`src/rtl/wb_arbiter_2m.sv`:
```
// ---------------------------------------------------------------------------
// wb_arbiter_2m
//
// Shares one classic (single-transfer) Wishbone slave between two masters:
// M0 (core data port) and M1 (instruction fetch). One master owns the slave
// for its whole cyc window. When both ask from an idle bus, the one that was
// not granted most recently wins. A per-transfer watchdog returns an error
// pulse to a master whose strobed transfer is never acknowledged.
//
// Handshake: a master requests with cyc & stb; a transfer completes in the
// cycle the slave raises ack while the owning master still holds stb. The
// master must keep adr/dat/we stable until it sees ack (or err). Ack and err
// are single-cycle pulses and are only ever given to the owning master.
//
// Ports:
//   clk, rst                 clock, synchronous active-high reset
//   mN_wb_adr_i/dat_i/we_i   master N request fields
//   mN_wb_stb_i/cyc_i        master N strobe / cycle
//   mN_wb_dat_o              read data (0 unless master N owns the bus)
//   mN_wb_ack_o/err_o        acknowledge / watchdog error pulse
//   s_wb_*_o                 request forwarded to the slave (0 when idle)
//   s_wb_dat_i, s_wb_ack_i   slave read data / acknowledge
//   gnt_o                    one-hot owner: bit0 = M0, bit1 = M1, 0 idle
//   dbg_state                current arbiter state for observation
// ---------------------------------------------------------------------------
module wb_arbiter_2m #(
    parameter int DATA_WIDTH = 32,
    parameter int ADDR_WIDTH = 14,
    parameter int TIMEOUT    = 16
) (
    input  logic                  clk,
    input  logic                  rst,

    input  logic [ADDR_WIDTH-1:0] m0_wb_adr_i,
    input  logic [DATA_WIDTH-1:0] m0_wb_dat_i,
    input  logic                  m0_wb_we_i,
    input  logic                  m0_wb_stb_i,
    input  logic                  m0_wb_cyc_i,
    output logic [DATA_WIDTH-1:0] m0_wb_dat_o,
    output logic                  m0_wb_ack_o,
    output logic                  m0_wb_err_o,

    input  logic [ADDR_WIDTH-1:0] m1_wb_adr_i,
    input  logic [DATA_WIDTH-1:0] m1_wb_dat_i,
    input  logic                  m1_wb_we_i,
    input  logic                  m1_wb_stb_i,
    input  logic                  m1_wb_cyc_i,
    output logic [DATA_WIDTH-1:0] m1_wb_dat_o,
    output logic                  m1_wb_ack_o,
    output logic                  m1_wb_err_o,

    output logic [ADDR_WIDTH-1:0] s_wb_adr_o,
    output logic [DATA_WIDTH-1:0] s_wb_dat_o,
    output logic                  s_wb_we_o,
    output logic                  s_wb_stb_o,
    output logic                  s_wb_cyc_o,
    input  logic [DATA_WIDTH-1:0] s_wb_dat_i,
    input  logic                  s_wb_ack_i,

    output logic [1:0]            gnt_o,
    output logic [1:0]            dbg_state
);

    typedef enum logic [1:0] {
        IDLE    = 2'd0,
        BUSY_M0 = 2'd1,
        BUSY_M1 = 2'd2
    } state_t;

    // A zero TIMEOUT still needs a legal (1-bit) counter; it simply never counts.
    localparam int WD_W = (TIMEOUT > 0) ? $clog2(TIMEOUT + 1) : 1;
    localparam logic [WD_W-1:0] WD_MAX = WD_W'(TIMEOUT);

    state_t          state;
    state_t          state_next;
    state_t          cur;          // state as seen by the outputs
    logic            last_gnt;     // 0 = M0 granted last, 1 = M1
    logic            last_gnt_next;
    logic [WD_W-1:0] wd_cnt;
    logic [WD_W-1:0] wd_cnt_next;
    logic            req0;
    logic            req1;
    logic            owner_stb;
    logic            owner_cyc;
    logic            wd_fire;

    assign req0 = m0_wb_cyc_i & m0_wb_stb_i;
    assign req1 = m1_wb_cyc_i & m1_wb_stb_i;

    // Reset takes effect on the outputs in the cycle it is asserted, so an
    // aborted owner never sees a late ack and the slave strobe drops at once.
    assign cur       = rst ? IDLE : state;
    assign dbg_state = state;

    always_comb begin
        owner_stb = 1'b0;
        owner_cyc = 1'b0;
        case (state)
            BUSY_M0: begin
                owner_stb = m0_wb_stb_i;
                owner_cyc = m0_wb_cyc_i;
            end
            BUSY_M1: begin
                owner_stb = m1_wb_stb_i;
                owner_cyc = m1_wb_cyc_i;
            end
            default: ;
        endcase
    end

    // Expiry only counts when the slave is not acking in the same cycle.
    always_comb begin
        wd_fire = 1'b0;
        if (TIMEOUT > 0 && state != IDLE && wd_cnt == WD_MAX && !s_wb_ack_i) begin
            wd_fire = 1'b1;
        end
    end

    always_comb begin
        state_next    = state;
        last_gnt_next = last_gnt;
        case (state)
            IDLE: begin
                if (req0 && (!req1 || last_gnt)) begin
                    state_next    = BUSY_M0;
                    last_gnt_next = 1'b0;
                end else if (req1) begin
                    state_next    = BUSY_M1;
                    last_gnt_next = 1'b1;
                end
            end
            // Ownership always passes through IDLE, never straight across.
            BUSY_M0, BUSY_M1: begin
                if (!owner_cyc || wd_fire) begin
                    state_next = IDLE;
                end
            end
            default: state_next = IDLE;
        endcase
    end

    // Counts strobed, un-acked cycles of the current owner; any ack, idle
    // cycle or change of owner starts it over.
    always_comb begin
        wd_cnt_next = '0;
        if (TIMEOUT > 0 && state != IDLE && state_next == state && !s_wb_ack_i) begin
            wd_cnt_next = owner_stb ? wd_cnt + WD_W'(1) : wd_cnt;
        end
    end

    always_ff @(posedge clk) begin
        if (rst) begin
            state    <= IDLE;
            last_gnt <= 1'b1;
            wd_cnt   <= '0;
        end else begin
            state    <= state_next;
            last_gnt <= last_gnt_next;
            wd_cnt   <= wd_cnt_next;
        end
    end

    always_comb begin
        s_wb_adr_o  = '0;
        s_wb_dat_o  = '0;
        s_wb_we_o   = 1'b0;
        s_wb_stb_o  = 1'b0;
        s_wb_cyc_o  = 1'b0;
        m0_wb_dat_o = '0;
        m0_wb_ack_o = 1'b0;
        m0_wb_err_o = 1'b0;
        m1_wb_dat_o = '0;
        m1_wb_ack_o = 1'b0;
        m1_wb_err_o = 1'b0;
        gnt_o       = 2'b00;
        case (cur)
            BUSY_M0: begin
                s_wb_adr_o  = m0_wb_adr_i;
                s_wb_dat_o  = m0_wb_dat_i;
                s_wb_we_o   = m0_wb_we_i;
                s_wb_stb_o  = m0_wb_stb_i;
                s_wb_cyc_o  = m0_wb_cyc_i;
                m0_wb_dat_o = s_wb_dat_i;
                // Gating on stb hides the slave's trailing ack after stb drops.
                m0_wb_ack_o = m0_wb_stb_i & s_wb_ack_i;
                m0_wb_err_o = wd_fire;
                gnt_o       = 2'b01;
            end
            BUSY_M1: begin
                s_wb_adr_o  = m1_wb_adr_i;
                s_wb_dat_o  = m1_wb_dat_i;
                s_wb_we_o   = m1_wb_we_i;
                s_wb_stb_o  = m1_wb_stb_i;
                s_wb_cyc_o  = m1_wb_cyc_i;
                m1_wb_dat_o = s_wb_dat_i;
                m1_wb_ack_o = m1_wb_stb_i & s_wb_ack_i;
                m1_wb_err_o = wd_fire;
                gnt_o       = 2'b10;
            end
            default: ;
        endcase
    end

endmodule
```
`config.mk`:
```
export PLATFORM = ihp-sg13g2
export DESIGN_NAME = wb_arbiter_2m
export DESIGN_NICKNAME = d
export VERILOG_FILES = /design/src/rtl/wb_arbiter_2m.sv
export SDC_FILE = /design/constraint.sdc
export NUM_CORES = 1
export LEC_CHECK = 0
export BUFFER_PORTS_ARGS = -buffer_cell sg13g2_buf_2
export CORE_MARGIN = 35
export CORE_UTILIZATION = 34
export CTS_CLUSTER_SIZE = 8
export DETAILED_ROUTE_END_ITERATION = 12
export PLACE_DENSITY_LB_ADDON = 0.25
export SLEW_MARGIN = 40
export SYNTH_ARGS = -nofsm -noshare
export SYNTH_HDL_FRONTEND = slang
export SYNTH_SLANG_ARGS = --single-unit
```
`constraint.sdc`:
```
create_clock -name clk -period 1.44 [get_ports clk]
set_input_delay 0.144 -clock clk [delete_from_list [all_inputs] [get_ports clk]]
set_output_delay 0.144 -clock clk [all_outputs]
set_load 0.005 [all_outputs]
```
==> flow_metrics.env, run 1 <==
export IMPL_clock_latency_ns=0.17
export IMPL_power_per_cell_area_nw_per_um2=151.9
export IMPL_routabilityCongestion=0.6764
export IMPL_nets=651
export IMPL_yosys_area_top_type="and2_1"
export IMPL_routed_top_layer="Metal5"
export IMPL_tapCellCount=0
export IMPL_holdCritPathClass="in2reg"
export IMPL_metal2_length_um=9295
export IMPL_vias=2643
export IMPL_holdPathStages=2
export IMPL_multi_input_area_sq_um=1608
export IMPL_final_util_pct=73.24
export IMPL_power_w=0.0007461
export IMPL_reg2reg_to="wd_cnt[1]"
export IMPL_place_worst_setup_slack_ns=0.2087
export IMPL_rrSetupSlack_ns=0.35
export IMPL_fin_ws_ns=0.1134
export IMPL_synth_avg_cell_area_sq_um=10.27
export IMPL_crit_arrival_ns=1.18
export IMPL_rows=21
export IMPL_drt_wirelength_per_cell_um=35.44
export IMPL_ys_warn_count=1
export IMPL_path_clk_slew_ns=0.04
export IMPL_ant_nets=0
export IMPL_synth_cells=238
export IMPL_critPathRequiredTime_ns=1.30
export IMPL_p_leak_nw=145.6
export IMPL_synthTopCellsByArea="and2_1, a22oi_1, dfrbpq_1"
export IMPL_dr_first_iter_drc_count=225
export IMPL_status="completed"
export IMPL_grt_max_degree=9
export IMPL_mappedNetlistArea_sq_um=2444
export IMPL_postCtsSetupBuffers=0
export IMPL_setup_violations=0
export IMPL_areaGrowthSynthToFinish_pct=101.0
export IMPL_rr_worst_depth=5
export IMPL_rr_startpoint="dbg_state[1]"
export IMPL_numCtsBuffers=3
export IMPL_startpoint_type="flip-flop"
export IMPL_layout_drive_gt1_share_pct=51.36
export IMPL_fin_crit_ns=1.327
export IMPL_grt_overflow=0
export IMPL_synth_top_cell_area_share_pct=23.77
export IMPL_ys_ff_latch=8
export IMPL_hold_violations=0
export IMPL_cts_tree="done"
export IMPL_die_x_um=154.8
export IMPL_tightestPinTransition_ns=0.2456
export IMPL_core_sq_um=6706
export IMPL_drv_slew=0
export IMPL_dpl_hpwl_um=17020
export IMPL_drv_cap=0
export IMPL_holdPathEnd="dbg_state[1]"
export IMPL_track_usage_pct=9.405
export IMPL_wl_metal4_um=342
export IMPL_fmax_ghz=0.7538
export IMPL_portBuffers=253
export IMPL_first_pass_iters=6
export IMPL_clockBufferDepth=2
export IMPL_worstHoldStart="rst"
export IMPL_n_antenna_cell=0
export IMPL_routed_via_density=5.122
export IMPL_ys_seq_area_share_pct=16.05
export IMPL_end_kind="primary output"
export IMPL_synth_cell_types=27
export IMPL_clock_sinks=8
export IMPL_ios=254
export IMPL_start_util_pct=36.44
export IMPL_regArea_sq_um=391.9
export IMPL_die_area_sq_um=23960
export IMPL_root_buffer="buf_4"
export IMPL_tns_ns=0
export IMPL_fillCellCount=372
export IMPL_grt_pass1_wl_um=23210
export IMPL_die_height_um=154.8
export IMPL_rsz0062_at_grt="no"
export IMPL_wl_um=18290
export IMPL_drc_errors=0
export IMPL_min_period_over_period_pct=92.12
export IMPL_clock_skew_ns=0.004215
export IMPL_grt_pass1_vias=2432
export IMPL_antenna_found_initial=0
export IMPL_path_class="reg2out"
export IMPL_ir_worst_vdd_mv=3.156
export IMPL_maxSlewHeadroom_pct=90.21
export IMPL_drv_fanout=0
export IMPL_worst_path_max_fanout=8
export IMPL_htree_levels=1
export IMPL_wl_metal3_um=8590
[registers in the layout, summed over array words and instances, names as in the netlist]
| signal | count |
|---|---|
| dbg_state | 2 |
| wd_cnt | 5 |
| last_gnt | 1 |
[report_power, final]
group          switching, W  internal (W)  total, W
clock network     0.0000567     0.0000763  0.000133
logic              0.000135      0.000172  0.000307
registers        0.00000230      0.000303  0.000306
total              0.000194      0.000552  0.000746
[per-layer routing]
metal | GRT usage, % | vias up
Metal5 | 0.1179 | -
Metal3 | 16.05 | 73
Metal4 | 0.09174 | 2
Metal2 | 21.93 | 1238
Metal1 | - | 1330
[through the flow]
step	instance area, sq um	std cells	hold WS [ns]
after floorplan	2495	245	0.1967
after detailed placement	4861	513	0.3142
final	4912	516	0.1363
after global placement	4861	513	0.3091
after CTS	4904	516	0.1364
after global routing	4912	516	0.1419
[synthesized netlist by cell type]
master    number
buf_1          4
a21oi_1        7
nor3_1         1
inv_2          2
buf_2         12
nand2_1        6
dfrbpq_1       8
nor2_1         8
xnor2_1        4
nand3b_1       5
inv_1         48
nor2b_1        1
tiehi          1
and2_1        64
nand2b_1       3
or2_2          1
nand3_1        2
nand4_1        2
nor3_2         1
o21ai_1        3
or4_1          1
or2_1          1
or3_1          1
a21oi_2        1
and3_1         3
buf_8          1
a22oi_1       47
[critical path, stage by stage (launching register included)]
cell and delay, ns:
dfrbpq_1 0.19, nor2b_1 0.10, nand2b_1 0.09, inv_2 0.05, buf_1 0.16, buf_1 0.19
a22oi_1 0.11, inv_1 0.04, buf_2 0.08
[final cells by class]
| cell class | count | area share (%) |
|---|---|---|
| Tie cell | 8 | 1.182 |
| Timing Repair Buffer | 285 | 51.61 |
| Multi-Input combinational cell | 162 | 32.73 |
| Sequential cell | 8 | 7.979 |
| Clock buffer | 3 | 0.8866 |
| Inverter | 50 | 5.615 |
[how the worst max path moves through the flow]
stage | startpoint | end | slack [ns]
global placement | rst | m0_wb_dat_o[17] | 0.25
detailed placement | rst | m0_wb_dat_o[17] | 0.21
CTS | dbg_state[1] | m0_wb_dat_o[17] | 0.08
floorplan | dbg_state[1] | m1_wb_dat_o[10] | 0.53
finish | dbg_state[1] | s_wb_dat_o[16] | 0.11
global route | dbg_state[1] | s_wb_dat_o[24] | 0.00008
[cell usage in the layout, fill, tap and decap left out, types with 3 or more instances in the layout]
cell type / instances
xnor2_1: 4
buf_2: 257
dfrbpq_1: 8
and3_1: 3
a21oi_1: 7
inv_1: 48
nand3b_1: 5
tiehi: 8
buf_4: 3
o21ai_1: 3
nand2_1: 6
nand2b_1: 3
buf_1: 28
a22oi_1: 47
and2_1: 64
nor2_1: 8
[logic make-up (layout without fill, tap and decap cells)]
group | Yosys count | in the layout | share of synthesized area [%]
AO/OA/AOI/OAI | 58 | 58 | 25.19
other | 1 | 8 | 0.2972
AND/OR/NAND/NOR | 100 | 100 | 38.19
XOR/XNOR | 4 | 4 | 2.377
buffers and inverters | 67 | 338 | 17.90
flip-flops | 8 | 8 | 16.05
[repair_timing]
item / in CTS / in global routing
setup endpoints to repair: 0 / 24
hold buffers: 0 / 0
resized for setup: 0 / 4
hold endpoints to repair: 0 / 0
No activity file was read; power rests on OpenSTA's default activity.
==> run 2, diff against run 1 <==
Settings changed: ABC_AREA set to 1, CORE_UTILIZATION 34 to 37.
==> flow_metrics.env, run 2 <==
export IMPL_reg2reg_to="wd_cnt[4]"
export IMPL_clock_skew_ns=0.002018
export IMPL_regMostFlops="wd_cnt"
export IMPL_synth_cells=336
export IMPL_hold_worst_slack_ns=0.2144
export IMPL_drv_cap=0
export IMPL_final_util_pct=72.98
export IMPL_synthTopCellsByArea="nor2_1, inv_1, nand2_1"
export IMPL_power_per_cell_area_nw_per_um2=138.7
export IMPL_switchingPower_w=0.0001934
export IMPL_dpl_hpwl_um=17130
export IMPL_gr_usage_metal2_pct=22.72
export IMPL_internal_power_w=0.0005378
export IMPL_pwr_share_comb_pct=40.4
export IMPL_areaGrowthSynthToFinish_pct=86.88
export IMPL_htree_levels=1
export IMPL_worst_path_max_fanout=8
export IMPL_crit_arrival_ns=1.21
export IMPL_fillCellCount=391
export IMPL_holdCritPathClass="in2reg"
export IMPL_max_stage_delay_ns=0.24
export IMPL_rsz0062_at_grt="no"
export IMPL_clock_sinks=8
export IMPL_crit_family="buffers and inverters"
export IMPL_busiest_layer="Metal2"
export IMPL_yosysMostFrequentCell="inv_1"
export IMPL_use_metal3_pct=15.22
export IMPL_synth_mux_area_share_pct=0
export IMPL_swShare_pct=26.44
export IMPL_nets=746
export IMPL_synth_comb_area_leader="simple AND/OR/NAND/NOR gates"
export IMPL_ys_ff_latch=8
export IMPL_yosys_area_top_type="nor2_1"
export IMPL_drc_errors=0
export IMPL_grt_pass1_vias=2612
export IMPL_min_period_over_period_pct=94.17
export IMPL_clockBufferDepth=2
export IMPL_synth_avg_cell_area_sq_um=8.397
export IMPL_worstHoldStart="s_wb_ack_i"
export IMPL_grt_max_degree=9
export IMPL_p_seq_share_pct=41.8
export IMPL_ant_nets=0
export IMPL_cts_tree="done"
export IMPL_grt_overflow=0
export IMPL_rows=22
export IMPL_rr_startpoint="dbg_state[0]"
export IMPL_synth_main_ff_cell="dfrbpq_1"
export IMPL_synth_top_cell_area_share_pct=20.58
export IMPL_startpoint="dbg_state[0]"
export IMPL_status="completed"
export IMPL_rr_worst_depth=7
export IMPL_place_inst=606
export IMPL_p_leak_nw=161.2
export IMPL_setup_violations=0
export IMPL_path_cells="inv_2 > nor2_1 > inv_1 > nor2_2 > inv_2 > buf_2 > buf_1 > nor2_1 > buf_2"
export IMPL_grt_pass1_wl_um=23340
export IMPL_startpoint_type="flip-flop"
export IMPL_holdPathEnd="wd_cnt[0]"
export IMPL_ios=254
export IMPL_critPathRequiredTime_ns=1.30
export IMPL_ys_seq_area_share_pct=13.89
export IMPL_dr_first_iter_drc_count=225
export IMPL_holdPathStages=4
export IMPL_layout_common_cells="buf_2, inv_1, nor2_1"
export IMPL_drv_slew=0
export IMPL_routed_via_density=4.586
export IMPL_start_util_pct=39.05
export IMPL_drv_fanout=0
export IMPL_tns_ns=0
export IMPL_clkPwrFrac_pct=17.8
export IMPL_die_height_um=157.3
export IMPL_tightestPinTransition_ns=0.1585
export IMPL_layout_drive_gt1_share_pct=44.84
export IMPL_tapCellCount=0
export IMPL_largest_reg_flops=5
export IMPL_hold_buffers=0
export IMPL_synth_xor_area_share_pct=0
export IMPL_rrSetupSlack_ns=0.39
export IMPL_use_metal4_pct=0.1272
export IMPL_root_buffer="buf_4"
export IMPL_mappedNetlistArea_sq_um=2821
export IMPL_end_kind="primary output"
export IMPL_ys_warn_count=1
export IMPL_synth_cell_types=18
export IMPL_numCtsBuffers=3
export IMPL_first_pass_iters=4
export IMPL_hold_violations=0
export IMPL_vias=2802
export IMPL_synth_compound_area_share_pct=16.53
export IMPL_fmax_ghz=0.7374
export IMPL_fin_crit_ns=1.356
export IMPL_track_usage_pct=9.319
export IMPL_routabilityCongestion=0.6524
export IMPL_path_class="reg2out"
export IMPL_final_instance_count_excl_fill=611
export IMPL_ir_worst_vdd_mv=4.309
export IMPL_die_x_um=157.3
export IMPL_clock_latency_ns=0.16
export IMPL_post_synth_and_or_nand_nor_area_fraction_pct=44.57
export IMPL_slowest_stage="dfrbpq_1"
export IMPL_antenna_found_initial=0
export IMPL_n_antenna_cell=0
export IMPL_path_clk_slew_ns=0.04
export IMPL_core_sq_um=7225
export IMPL_die_area_sq_um=24750
export IMPL_power_w=0.0007313
export IMPL_layout_commonest_cell="buf_2"
export IMPL_drt_wirelength_per_cell_um=30.10
export IMPL_maxSlewHeadroom_pct=93.68
export IMPL_portBuffers=253
export IMPL_wl_um=18390
export IMPL_synthTopCellsByCount="inv_1, nor2_1, nand2_1, o21ai_1, buf_2"
export IMPL_crit_buf_inv=6
-- run 2: changes by cell type after synthesis, sizes merged, moves of 4 or more --
cell / previous run / this run
nand3b: 5 / 0
inv: 50 / 92
xnor2: 4 / 0
a22oi: 47 / 0
nand2: 6 / 65
nand3: 2 / 7
o21ai: 3 / 47
and2: 64 / 0
a21oi: 8 / 3
nor2: 8 / 82
-- run 2: cells by family (layout without fill, tap and decap cells) --
group | Yosys count | in the layout
AOI/OAI and AO/OA | 51 | 51
buffers and inverters | 109 | 377
DFF | 8 | 8
other | 1 | 8
and+or+nand+nor | 167 | 167
-- run 2: what timing repair did --
| item | 4_1_cts | 5_1_grt |
|---|---|---|
| resized for setup | 0 | 11 |
| setup endpoints to repair | 0 | 26 |
| setup buffers | 0 | 2 |
-- run 2: worst max-delay path by stage --
stage	slack [ns]	end	cells past startpoint
after floorplan	0.55	s_wb_adr_o[0]	8
after global placement	0.25	s_wb_dat_o[12]	9
after detailed placement	0.19	s_wb_dat_o[16]	9
after CTS	0.006	s_wb_dat_o[16]	9
after global routing	0.003	s_wb_we_o	9
final	0.08	m0_wb_dat_o[28]	9
-- run 2: worst register-to-register path, stage by stage, from the launching register on --
cell and delay (ns):
dfrbpq_1 0.23, nor2_1 0.15, nor2_1 0.07, nand2_1 0.11
nand2_1 0.07, nor2b_1 0.12, nand2_1 0.10, nor2b_1 0.07
-- run 2: power by group through the flow --
| stage | clock [W] | sequential (W) | combinational (W) |
|---|---|---|---|
| after floorplan | 0 | 0.000308 | 0.0000941 |
| after global placement | 0 | 0.000308 | 0.000282 |
| after global routing | 0.000142 | 0.000305 | 0.000322 |
| final | 0.000130 | 0.000305 | 0.000296 |
| after CTS | 0.000132 | 0.000305 | 0.000291 |
| after detailed placement | 0 | 0.000309 | 0.000290 |
-- run 2: per-layer routing --
metal	wire [um]	vias to the layer above
Metal1	-	1517
Metal2	9647	1233
Metal3	8435	52
Metal4	310	0
Metal5	0	-
-- run 2: per-stage QoR --
stage	worst slack, ns	cell area [sq um]
2_1_floorplan	0.5531	2872
3_3_place_gp	0.2533	5184
3_5_place_dp	0.1950	5184
4_1_cts	0.005672	5227
5_1_grt	0.003392	5273
6_report	0.08395	5273
-- run 2: cell type report --
| class | count | area [sq um] | share of cell area, % |
|---|---|---|---|
| repair buffers | 282 | 2549 | 48.35 |
| multi-input cells | 218 | 1724 | 32.69 |
| inverters | 92 | 506.2 | 9.601 |
| flip-flops and latches | 8 | 391.9 | 7.433 |
| tie cells | 8 | 58.06 | 1.101 |
| clock buffers | 3 | 43.55 | 0.8259 |
==> run 3, diff against run 2 <==
Settings changed: CORE_UTILIZATION 37 to 31.
Clock period 1.44 ns to 1.2 ns, I/O delays scaled along.
==> flow_metrics.env, run 3 (synthesis gave the netlist of run 2 again) <==
export IMPL_antenna_found_initial=0
export IMPL_switchingPower_w=0.0002460
export IMPL_numCtsBuffers=3
export IMPL_holdPathStages=3
export IMPL_routabilityCongestion=0.6545
export IMPL_nets=765
export IMPL_core_sq_um=8622
export IMPL_power_w=0.0009243
export IMPL_min_period_over_period_pct=100.3
export IMPL_layout_common_cells="buf_2, inv_1, nor2_1"
export IMPL_rows=24
export IMPL_maxSlewHeadroom_pct=93.48
export IMPL_hold_buffers=0
export IMPL_critPathRequiredTime_ns=1.08
export IMPL_setup_violations=3
export IMPL_die_x_um=165.4
export IMPL_clock_sinks=8
export IMPL_worst_path_max_fanout=8
export IMPL_rsz0062_at_grt="yes"
export IMPL_layout_drive_gt1_share_pct=50.79
export IMPL_final_instance_count_excl_fill=630
export IMPL_dpl_hpwl_um=17630
export IMPL_path_class="reg2out"
export IMPL_ir_worst_vdd_mv=4.218
export IMPL_wl_metal4_um=496
export IMPL_rrSetupSlack_ns=0.13
export IMPL_rr_startpoint="dbg_state[0]"
export IMPL_grt_pass1_wl_um=24450
export IMPL_drv_fanout=0
export IMPL_place_inst=608
export IMPL_metal2_length_um=10440
export IMPL_power_per_cell_area_nw_per_um2=158.0
export IMPL_fin_crit_ns=1.204
export IMPL_hold_violations=0
export IMPL_fin_ws_ns=-0.003642
export IMPL_p_leak_nw=216.4
export IMPL_drt_wirelength_per_cell_um=30.77
export IMPL_cts_tree="done"
export IMPL_tightestPinTransition_ns=0.1635
export IMPL_ios=254
export IMPL_final_util_pct=67.85
export IMPL_layout_commonest_cell="buf_2"
export IMPL_drv_slew=0
export IMPL_vias=2951
export IMPL_holdCritPathClass="in2reg"
export IMPL_fillCellCount=513
export IMPL_grt_pass1_vias=2718
export IMPL_regArea_sq_um=395.5
export IMPL_grt_max_degree=9
export IMPL_worstHoldStart="m0_wb_stb_i"
export IMPL_htree_levels=1
export IMPL_place_worst_setup_slack_ns=-0.06869
export IMPL_drv_cap=0
export IMPL_tapCellCount=0
export IMPL_start_util_pct=32.72
export IMPL_holdPathEnd="dbg_state[0]"
export IMPL_die_area_sq_um=27360
export IMPL_crit_arrival_ns=1.08
export IMPL_end_kind="primary output"
export IMPL_dr_first_iter_drc_count=328
export IMPL_internal_power_w=0.0006781
export IMPL_first_pass_iters=4
export IMPL_reg2reg_to="wd_cnt[3]"
export IMPL_wl_metal3_um=8446
export IMPL_clockBufferDepth=2
export IMPL_routed_via_density=4.684
export IMPL_rr_worst_depth=9
export IMPL_startpoint_type="flip-flop"
export IMPL_ant_nets=0
export IMPL_clock_latency_ns=0.17
export IMPL_path_clk_slew_ns=0.04
export IMPL_fmax_ghz=0.8308
export IMPL_multi_input_area_sq_um=1825
export IMPL_pwr_share_comb_pct=43.6
export IMPL_wl_um=19380
export IMPL_track_usage_pct=8.863
export IMPL_grt_overflow=0
export IMPL_n_antenna_cell=0
export IMPL_regMostFlops="wd_cnt"
export IMPL_die_height_um=165.4
export IMPL_violations="negative setup slack"
export IMPL_p_seq_share_pct=39.7
export IMPL_clock_skew_ns=0.002902
export IMPL_swShare_pct=26.62
export IMPL_root_buffer="buf_4"
export IMPL_areaGrowthSynthToFinish_pct=107.3
export IMPL_clkPwrFrac_pct=16.7
export IMPL_portBuffers=253
export IMPL_hold_worst_slack_ns=0.1819
export IMPL_drc_errors=0
export IMPL_largest_reg_flops=5
export IMPL_status="complete, but fails checks"
-- run 3: cell count changes in the layout (fill, tap and decap cells not counted), moves of 6 or more --
cell and delta:
buf_1 +6, nand2_2 +23, buf_4 +8, nand2_1 -23
-- run 3: timing repair --
action                                  4_1_cts  5_1_grt
pin swaps                                     4        6
endpoints found under the setup margin      103      104
setup buffers                                18        3
resized for setup                            25       49
-- run 3: worst max path at each step --
stage / cells after the start / slack (ns) / endpoint / start
final: 9 / -0.004 / s_wb_dat_o[4] / dbg_state[0]
after global routing: 9 / -0.08 / s_wb_dat_o[16] / dbg_state[0]
after CTS: 9 / -0.03 / s_wb_dat_o[19] / dbg_state[0]
after detailed placement: 10 / -0.07 / s_wb_dat_o[31] / dbg_state[0]
after global placement: 9 / 0.09 / m0_wb_dat_o[10] / dbg_state[0]
after floorplan: 8 / 0.34 / s_wb_adr_o[0] / dbg_state[1]
-- run 3: area by class of cell --
cell class | count | area share [%]
Tie cell | 8 | 0.9926
Clock buffer | 3 | 0.7444
Multi-Input combinational cell | 218 | 31.20
Timing Repair Buffer | 301 | 51.43
Inverter | 92 | 8.871
Sequential cell | 8 | 6.762
-- run 3: stage by stage --
stage | TNS (ns) | cell area (sq um)
2_1_floorplan | 0 | 2872
6_report | -0.006365 | 5850
4_1_cts | -0.2132 | 5541
3_5_place_dp | -0.4694 | 5262
3_3_place_gp | 0 | 5255
5_1_grt | -2.732 | 5850
-- run 3: layer usage --
layer / track usage (%) / vias to the layer above / part of all wire (%)
Metal5: 0 / - / 0
Metal4: 0 / 0 / 2.6
Metal3: 13.77 / 89 / 44
Metal2: 22.62 / 1305 / 54
Metal1: - / 1557 / -
-- run 3: worst max-delay path, stage by stage (launching register included) --
cell	delay, ns
dfrbpq_2	0.20
buf_2	0.08
nor2_2	0.06
inv_2	0.03
nor2_2	0.11
buf_8	0.14
buf_8	0.09
nand2_1	0.05
o21ai_1	0.04
buf_2	0.11
-- run 3: power by group through the flow --
stage	Clock [W]	Sequential, W	Combinational [W]
global route	0.000171	0.000367	0.000436
global placement	0	0.000370	0.000347
detailed placement	0	0.000370	0.000356
CTS	0.000156	0.000367	0.000375
floorplan	0	0.000370	0.000113
finish	0.000154	0.000367	0.000403
